File: config.mk
export PLATFORM = asap7
export DESIGN_NAME = mem_readback_unit
export DESIGN_NICKNAME = d
export VERILOG_FILES = /design/src/rtl/mem_readback_unit.sv
export SDC_FILE = /design/constraint.sdc
export NUM_CORES = 1
export LEC_CHECK = 0
export BUFFER_PORTS_ARGS = -buffer_cell BUFx2_ASAP7_75t_R
export CAP_MARGIN = 20
export CELL_PAD_IN_SITES_DETAIL_PLACEMENT = 1
export CELL_PAD_IN_SITES_GLOBAL_PLACEMENT = 1
export CORE_MARGIN = 1.2
export CORE_UTILIZATION = 40
export CORNER = WC
export CTS_CLUSTER_SIZE = 16
export DETAILED_ROUTE_END_ITERATION = 6
export GPL_ROUTABILITY_DRIVEN = 1
export PLACE_DENSITY_LB_ADDON = 0.1
export SYNTH_ARGS = -nofsm -noshare
export SYNTH_HDL_FRONTEND = slang
export SYNTH_SLANG_ARGS = --single-unit
export TNS_END_PERCENT = 1
File: constraint.sdc
# times in ps, capacitances in fF
create_clock -name clk -period 430 [get_ports clk]
set_input_delay 43 -clock clk [delete_from_list [all_inputs] [get_ports clk]]
set_output_delay 43 -clock clk [all_outputs]
set_load 1 [all_outputs]
File: src/rtl/mem_readback_unit.sv
// Sequenced memory readback: walks an address range (wrapping past the top),
// presents each word on a valid/ready port and keeps a running checksum.
module mem_readback_unit #(
  parameter int ADDR_W = 4,
  parameter int DATA_W = 8
) (
  input  logic              clk,
  input  logic              rst_n,
  input  logic              start,
  input  logic              abort,
  input  logic [ADDR_W-1:0] first_addr,
  input  logic [ADDR_W-1:0] last_addr,
  output logic [ADDR_W-1:0] mem_addr,
  output logic              mem_rd,
  input  logic [DATA_W-1:0] mem_data_in,
  output logic [DATA_W-1:0] out_value,
  output logic [ADDR_W-1:0] out_addr,
  output logic              out_valid,
  input  logic              out_ready,
  output logic              busy,
  output logic              done,
  output logic [DATA_W-1:0] checksum
);

  // state   | meaning
  // IDLE    | waiting for start; checksum holds last pass result
  // FETCH   | cursor driven onto mem_addr, memory read launched
  // CAPTURE | registered memory word latched into out_value/out_addr
  // PRESENT | out_valid high, waiting for out_ready
  // FINISH  | one-cycle done pulse, then back to IDLE
  typedef enum logic [2:0] {
    IDLE    = 3'd0,
    FETCH   = 3'd1,
    CAPTURE = 3'd2,
    PRESENT = 3'd3,
    FINISH  = 3'd4
  } state_t;

  state_t            state_q, state_d;
  logic [ADDR_W-1:0] cursor_q, cursor_d;
  logic [ADDR_W-1:0] last_q, last_d;
  logic [ADDR_W-1:0] out_addr_q, out_addr_d;
  logic [DATA_W-1:0] out_value_q, out_value_d;
  logic [DATA_W-1:0] checksum_q, checksum_d;
  logic              mem_rd_q, mem_rd_d;
  logic              out_valid_q, out_valid_d;
  logic              busy_q, busy_d;
  logic              done_q, done_d;

  always_comb begin
    state_d     = state_q;
    cursor_d    = cursor_q;
    last_d      = last_q;
    out_addr_d  = out_addr_q;
    out_value_d = out_value_q;
    checksum_d  = checksum_q;

    unique case (state_q)
      IDLE: begin
        if (start) begin
          state_d    = FETCH;
          cursor_d   = first_addr;
          last_d     = last_addr;
          checksum_d = '0;
        end
      end
      FETCH: state_d = CAPTURE;
      CAPTURE: begin
        out_value_d = mem_data_in;
        out_addr_d  = cursor_q;
        state_d     = PRESENT;
      end
      PRESENT: begin
        if (out_ready) begin
          checksum_d = checksum_q + out_value_q;
          if (cursor_q == last_q) begin
            state_d = FINISH;
          end else begin
            cursor_d = cursor_q + ADDR_W'(1);
            state_d  = FETCH;
          end
        end
      end
      FINISH:  state_d = IDLE;
      default: state_d = IDLE;
    endcase

    // Abort overrides any transfer happening on the same edge.
    if (abort && (state_q != IDLE)) begin
      state_d    = IDLE;
      cursor_d   = cursor_q;
      checksum_d = checksum_q;
    end

    // Outputs are registered from the next state so they line up with it.
    mem_rd_d    = (state_d == FETCH) || (state_d == CAPTURE);
    out_valid_d = (state_d == PRESENT);
    busy_d      = (state_d != IDLE);
    done_d      = (state_d == FINISH);
  end

  always_ff @(posedge clk or negedge rst_n) begin
    if (!rst_n) begin
      state_q     <= IDLE;
      cursor_q    <= '0;
      last_q      <= '0;
      out_addr_q  <= '0;
      out_value_q <= '0;
      checksum_q  <= '0;
      mem_rd_q    <= 1'b0;
      out_valid_q <= 1'b0;
      busy_q      <= 1'b0;
      done_q      <= 1'b0;
    end else begin
      state_q     <= state_d;
      cursor_q    <= cursor_d;
      last_q      <= last_d;
      out_addr_q  <= out_addr_d;
      out_value_q <= out_value_d;
      checksum_q  <= checksum_d;
      mem_rd_q    <= mem_rd_d;
      out_valid_q <= out_valid_d;
      busy_q      <= busy_d;
      done_q      <= done_d;
    end
  end

  assign mem_addr  = cursor_q;
  assign mem_rd    = mem_rd_q;
  assign out_value = out_value_q;
  assign out_addr  = out_addr_q;
  assign out_valid = out_valid_q;
  assign busy      = busy_q;
  assign done      = done_q;
  assign checksum  = checksum_q;

endmodule

Word-level counts from Yosys, hierarchy flattened
Index checks and enable logic that the tools add are counted.

Logic and storage cells: 45. Bits of input ports: 21. Flip-flop bits (word level): 35.

Bitwise logic cells: 1. Reduce and logical (&&, ||, !) cells: 9. Multiplexer cells: 12. Eq/ne operators: 11. Add/sub/neg operators: 2.

Operators with widths (count): two-way mux 8 bit (2); one-hot mux 8 bit (2 select lines) (1); == test 3 x 2 -> 1 bit (second input constant) (4); two-way mux 3 bit (4); two-way mux 4 bit (3); one-hot mux 3 bit (4 select lines) (1); adder 8 bit (1); one-hot mux 4 bit (2 select lines) (1); == test 3 x 1 -> 1 bit (second input constant) (2); != test 2 bit (second input constant) (3); nonzero test 3 bit (2); AND reduction 5 bit (1); adder 4 x 1 -> 4 bit (second input constant) (1); == test 4 bit (1); AND reduction 4 bit (1); == test 3 bit (second input constant) (1); zero test 3 bit (1); AND reduction 2 bit (1); nonzero test 2 bit (1); logical AND 1 bit (1); logical OR 1 bit (1); NOT 1 bit (1).

Longest topological paths before layout
Gate-level depths: netlist of the first run.

Depth after elaboration: 7. Depth in mapped cells: 9.

Worst setup path after synthesis of the first run
No wires, ideal clock.

Path type: reg-to-reg. From: register checksum_q[1] (netlist: checksum[1]). To: register checksum_q[6] (netlist: checksum[6]). Library setup time: 40.0 ps. Data arrival time: 432.5 ps. Setup slack: -42.4 ps. Period minus slack after synthesis: 472.4 ps. Data required time: 390.0 ps. Cell stages (with the launch flop): 9. Path buffers: 0. Cells stage by stage: DFFASRHQNx1 -> INVx1 -> FAx1 -> MAJx2 -> OA221x2 -> AOI211x1 -> XNOR2x2 -> OA21x2 -> OAI21x1.

Word-level cells in the longest chain between the ends: 3.

Ends and longest elaborated chain: start, declared (RTL line 44) `logic [DATA_W-1:0] checksum_q, checksum_d;`; start signal, assigned (RTL line 120) `checksum_q <= checksum_d;`; adder 8 bit (RTL line 75) `checksum_d = checksum_q + out_value_q;`; two-way mux 8 bit (RTL line 74) `if (out_ready) begin`; one-hot mux 8 bit (2 select lines) (RTL line 58) `unique case (state_q)`.

No other way between the ends. The select of a mux whose other input is x is not followed. A chain may end at the register's enable or synchronous reset.

Final worst setup path of the first run
From: register out_value_q[0] (netlist: out_value[0]). To: register checksum_q[6] (netlist: checksum[6]).

Word-level cells in the longest chain between the ends: 3.

Ends and longest elaborated chain: start, declared (RTL line 43) `logic [DATA_W-1:0] out_value_q, out_value_d;`; start signal, assigned (RTL line 119) `out_value_q <= out_value_d;`; adder 8 bit (RTL line 75); two-way mux 8 bit (RTL line 74); one-hot mux 8 bit (2 select lines) (RTL line 58).

No other way between the ends. The select of a mux whose other input is x is not followed.

==> impl_results.md, run 1 <==
- Status: complete, but fails checks
- Failing checks: negative setup slack
- Startpoint Class: flop
- Maxcap violations: 0
- CP Class: flop to flop
- Worst skew pair latency: 76 ps
- Maximum VDD drop: 2490 uV
- Initial Utilization: 0.417
- Count leader, synth: DFFASRHQNx1
- Synth top area share: 0.427
- Clk_skew: 8.09 ps
- Die ar.: 123 um^2
- Unrepaired setup endpoints after global routing: yes
- Total track usage: 0.0688
- DR vias/cell: 6.05
- Slew Limit Fails: 0
- Placeable core area: 72.3 um^2
- P_leak: 377 nW
- Distinct cells, synth: 41
- Fin Hold WS: 4.09 ps
- Tmin final: 447 ps
- Vias in the first global route: 2346
- Die W: 11.1 um
- Most used DFF post-synth: DFFASRHQNx1
- Net count reported at finish: 350
- PwrDens: 12200 nW/um^2
- Final wirelength: 670 um
- Period utilisation layout: 1.04
- Die Span Y: 11.1 um
- Share of layout cells above drive strength 1: 0.441
- Number of diodes: 0
- Global-route wire length before repair: 1100 um
- Arr. time, crit path: 492 ps
- Cts bufs inserted: 5
- Worst-path fanout max: 2
- Post-DRT Antenna Nets: 0
- Register area share after synthesis: 0.427
- Htree depth: 2
- Critical R2R Launch: out_value[0]
- Per-cell routed wire length: 1.71 um
- Vias: 2364
- Fillers: 560
- # port buffers: 48
- FF+latch count, synth: 34
- Hold Crit Class: primary input to async pin
- GP Congestion: 0.558
- Cells after DPL: 369
- 1st-iter DRT viols: 44
- Top Ports: 49
- Number of core rows: 31
- CTS Sinks: 34
- Initial DRT Pass Iterations: 3
- R2R depth: 8
- Area leader, netlist: DFFASRHQNx1
- Fin cells: 391
- CP Data Required Time: 475 ps
- Reg-to-reg critical path endpoint: checksum[6]
- Synth area leaders: DFFASRHQNx1 (43%), AO21x1 (7.0%), NOR2x1 (4.9%)
- Cells after synthesis: 215
- Fmax: 2.24 GHz
- Crit path launch: out_value[0]
- Largest net degree at the start of global routing: 35
- Synthesis-to-finish area growth: 28.9%
- Overflow after GRT: 0
- Worst Setup End Kind: flop
- Worst setup margin: -16.6 ps
- Clk buf depth: 2
- Hpwl dp: 531 um
- CTS tree: built
- Final hold vios: 0
- Clock Root Buffer: BUFx2
- Yosys Warn Count: 1
- Worst-margin pin slew: 234 ps
- Synth top cells by count: DFFASRHQNx1 (34), INVx1 (32), AO21x1 (24)
- Final setup vio count: 2
- Mapped Area: 30.2 um^2
- DRC viols: 0
- Syn_area_per_cell: 0.140 um^2
- Async set or reset register ratio after synthesis: 1.00
- R2R Setup Slk: -17 ps
- Slew HR: 0.269
- Clock transition at path regs: 51 ps
through the flow:
stage	worst slack [ps]	cell area, um^2	util	setup TNS, ps	power [mW]
CTS	-14.6	38.8	0.537	-21.0	0.476
global route	-31.3	38.9	0.538	-67.9	0.496
finish	-16.6	38.9	0.538	-24.4	0.473
detailed placement	-17.0	37.3	0.515	-25.1	0.433
floorplan	-32.8	31.7	-	-111	0.375
global placement	-10.2	37.3	0.515	-11.7	0.429
registers in the layout, summed over array words and instances, names as in the netlist:
name,cells
state_q,2
busy,1
out_valid,1
mem_addr,4
out_value,8
out_addr,4
mem_rd,1
checksum,8
last_q,4
done,1
how the worst max path moves through the flow:
stage / to / cells after the start
finish: checksum[6] / 8
global route: checksum[6] / 8
CTS: checksum[6] / 8
detailed placement: checksum[6] / 8
global placement: checksum[6] / 8
floorplan: checksum[6] / 8
final cells by class:
type / instances / area [um^2] / share of cell area
clock buffers: 7 / 0.510 / 0.0131
clock inverters: 1 / 0.0729 / 0.00187
inverters: 34 / 1.55 / 0.0397
multi-input cells: 133 / 14.2 / 0.366
flip-flops and latches: 34 / 12.9 / 0.331
well taps: 62 / 1.81 / 0.0465
tie cells: 34 / 1.49 / 0.0382
repair buffers: 86 / 6.37 / 0.164
cell families (layout without fill, tap and decap cells):
group                    after synthesis  after routing  synth area share
adder cells (fa/ha/maj)                5              5            0.0242
AO/OA/AOI/OAI                         59             59             0.209
buffers and inverters                 47            128             0.100
AND/OR/NAND/NOR                       59             59             0.184
other                                  1             34           0.00145
flip-flops                            34             34             0.427
XOR/XNOR                              10             10            0.0546
what timing repair did:
action / 4_1_cts / 5_1_grt
setup buffers: 2 / 1
hold buffers: 11 / 0
hold endpoints to repair: 11 / 0
endpoints found under the setup margin: 3 / 6
gates resized for setup: 2 / 1
pin swaps: 9 / 3
report_power, final:
group / switching [mW] / internal [mW] / leakage [nW]
Sequential: 0.0338 / 0.119 / 77.1
Combinational: 0.129 / 0.152 / 293
Clock: 0.0247 / 0.0136 / 7.66
worst max-delay path: stages, from the launching register on:
cell and delay (ps):
DFFASRHQNx1 107, NOR2x1 31, FAx1 35, MAJx2 51, OA221x2 50, AOI211x1 25, XNOR2x2 60, OA21x2 39
OAI21x1 18
routing by layer:
layer	track usage	wire [um]	vias up	share of wire
M6	0	0	0	0
M4	0.0252	49	31	0.073
M2	0.144	250	1327	0.37
M7	0	0	-	0
M3	0.144	344	106	0.51
M5	0.0213	26	0	0.039
M1	-	-	900	-
layout by cell type (no fill, tap or decap), types with 5 or more instances in the layout:
master	n
AND2x2	9
AND3x1	5
AO21x1	24
BUFx2	86
BUFx3	7
DFFASRHQNx1	34
INVx1	30
NAND2x1	7
NOR2x1	17
OA211x2	6
OA21x2	11
OAI21x1	5
OR3x1	5
TIEHIx1	34
XNOR2x2	5
Note: power is estimated with default switching activity, not from simulation.
==> run 2: changes to the inputs <==
- PLACE_DENSITY_LB_ADDON: 0.1 -> 0.12
- clock period: 430 -> 400 ps (I/O delays scaled with it)
==> run 2 against run 1 <==
The flow still finishes with violations (negative setup slack); sequential power increased by 5%; clock skew down 0.85 ps; fmax shrank 1.1%; sequential share of layout area fell by 0.55 points; global-route usage is 0.058 points higher; worst setup slack worse by 35 ps; hold slack improved by 4.6 ps.
==> impl_results.md, run 2 (synthesized netlist as in run 1, its figures left out) <==
- Status: complete, but fails checks
- Failing checks: negative setup slack
- Overall Power: 0.517 mW
- CP Data Required Time: 451 ps
- Clk_skew: 7.24 ps
- Initial Utilization: 0.417
- R2R Setup Slk: -52 ps
- Arr. time, crit path: 503 ps
- Sum of negative setup slack: -187 ps
- DRC viols: 0
- Most common cell after layout, fill and taps aside: BUFx2
- WL M2: 244 um
- Critical Path Max Stage Delay: 107 ps
- Placeable core area: 72.3 um^2
- GR Layer Usage M3: 0.150
- M4 WL: 50 um
- Initial DRT Pass Iterations: 2
- Multi-input logic area: 14.2 um^2
- Pre-CTS WS: -43.2 ps
- CP Class: flop to flop
- M4 Use GR: 0.0222
- Synthesis-to-finish area growth: 31.1%
- Unrepaired setup endpoints after global routing: yes
- CTS tree: built
- Clk buf depth: 2
- Clock Root Buffer: BUFx2
- Final hold vios: 0
- Worst setup margin: -51.6 ps
- DR vias/cell: 5.88
- Critical R2R Launch: out_value[0]
- PwrDens: 13100 nW/um^2
- Overflow after GRT: 0
- Worst Setup End Kind: flop
- Top Ports: 49
- # port buffers: 48
- End of the critical path: checksum[6]
- Startpoint Class: flop
- Post-route core utilization: 0.547
- Fmax: 2.21 GHz
- Slew Limit Fails: 0
- Period utilisation layout: 1.13
- Worst-margin pin slew: 232 ps
- Post-DRT Antenna Nets: 0
- 1st-iter DRT viols: 69
- Global routing usage on M2: 0.142
- Cts bufs inserted: 5
- Net count reported at finish: 359
- Post-CTS setup buffer count: 0
- CTS Sinks: 34
- P_leak: 387 nW
- Htree depth: 2
- Clock transition at path regs: 53 ps
- Routed M3 length: 344 um
- Slew HR: 0.276
- GRT Max-Usage Layer: M3
- Hpwl dp: 523 um
- Vias in the first global route: 2325
- Die ar.: 123 um^2
- Global-route wire length before repair: 1090 um
- Crit path launch: out_value[0]
- Share of layout cells above drive strength 1: 0.459
- Worst skew pair latency: 78 ps
- Vias: 2353
- Worst-path fanout max: 2
- Crit path max-delay cell type: DFFASRHQNx1
- Reg-to-reg critical path endpoint: checksum[6]
- Number of diodes: 0
- Final setup vio count: 9
- Final wirelength: 667 um
- Number of core rows: 31
- GP Congestion: 0.556
- R2R depth: 8
- Die Span Y: 11.1 um
- Largest net degree at the start of global routing: 35
- Per-cell routed wire length: 1.67 um
- Maxcap violations: 0
- FF/Latch Area: 12.9 um^2
- Fillers: 569
- Total track usage: 0.0694
- Die W: 11.1 um
- CP cell instances: NOR2x1, FAx1, MAJx2, OA221x2, AOI211x1, XNOR2x2, OA21x2, OAI21x1
- Hold Crit Class: primary input to flop
- Tmin final: 452 ps
- Most frequent cells in the layout: BUFx2 (98), DFFASRHQNx1 (34), TIEHIx1 (34), INVx1 (30), AO21x1 (24)
- Maximum VDD drop: 2590 uV
## run 2: cell count changes in the layout (fill, tap and decap cells not counted)
cell	previous run	this run
AND4x1	3	2
BUFx5	0	1
AND4x2	0	1
BUFx3	7	3
BUFx2	86	98
## run 2: worst max-delay path: cells and delay by family, from the launching register on
family / cells / cell delay [ps]
AO/OA/AOI/OAI: 4 / 131
flip-flops: 1 / 107
adder cells (fa/ha/maj): 2 / 95
XOR/XNOR: 1 / 61
AND/OR/NAND/NOR: 1 / 30
## run 2: power breakdown
| group | switching [mW] | total, mW | internal (mW) | leakage [nW] |
|---|---|---|---|---|
| Combinational | 0.144 | 0.314 | 0.171 | 302 |
| Sequential | 0.0326 | 0.161 | 0.128 | 77.1 |
| Clock | 0.0269 | 0.0415 | 0.0146 | 7.66 |
| Total | 0.203 | 0.517 | 0.314 | 387 |
## run 2: repair_timing
action	4_1_cts	5_1_grt
pin swaps	3	0
hold buffers	12	0
hold endpoints to repair	13	0
setup endpoints to repair	10	11
resized for setup	2	1
## run 2: worst min-delay path by stage
stage,slack (ps),to,cells after the start,startpoint
6_report,9,out_value[3],3,mem_data_in[3]
3_3_place_gp,76,last_q[2],2,last_addr[2]
3_5_place_dp,77,last_q[0],2,last_addr[0]
4_1_cts,7,out_value[1],3,mem_data_in[1]
2_1_floorplan,12,busy,0,rst_n
5_1_grt,2,out_value[3],3,mem_data_in[3]
## run 2: layout make-up
cell class	count	share of cell area
Tie cell	34	0.0376
Inverter	34	0.0391
Sequential cell	34	0.326
Clock buffer	7	0.0129
Timing Repair Buffer	95	0.177
Multi-Input combinational cell	133	0.360
Clock inverter	1	0.00184
Tap cell	62	0.0457
## run 2: layer usage
| layer | part of all wire | vias to the layer above |
|---|---|---|
| M1 | - | 917 |
| M2 | 0.37 | 1294 |
| M3 | 0.52 | 107 |
| M4 | 0.075 | 35 |
| M5 | 0.040 | 0 |
| M6 | 0 | 0 |
| M7 | 0 | - |
## run 2: metrics by stage
step / area [um^2] / std cells / hold slack (ps)
after floorplan: 31.7 / 248 / 11.8
after global placement: 38.1 / 380 / 76.1
after detailed placement: 38.1 / 380 / 76.7
after CTS: 39.6 / 400 / 7.05
after global routing: 39.6 / 400 / 2.30
final: 39.6 / 400 / 8.70
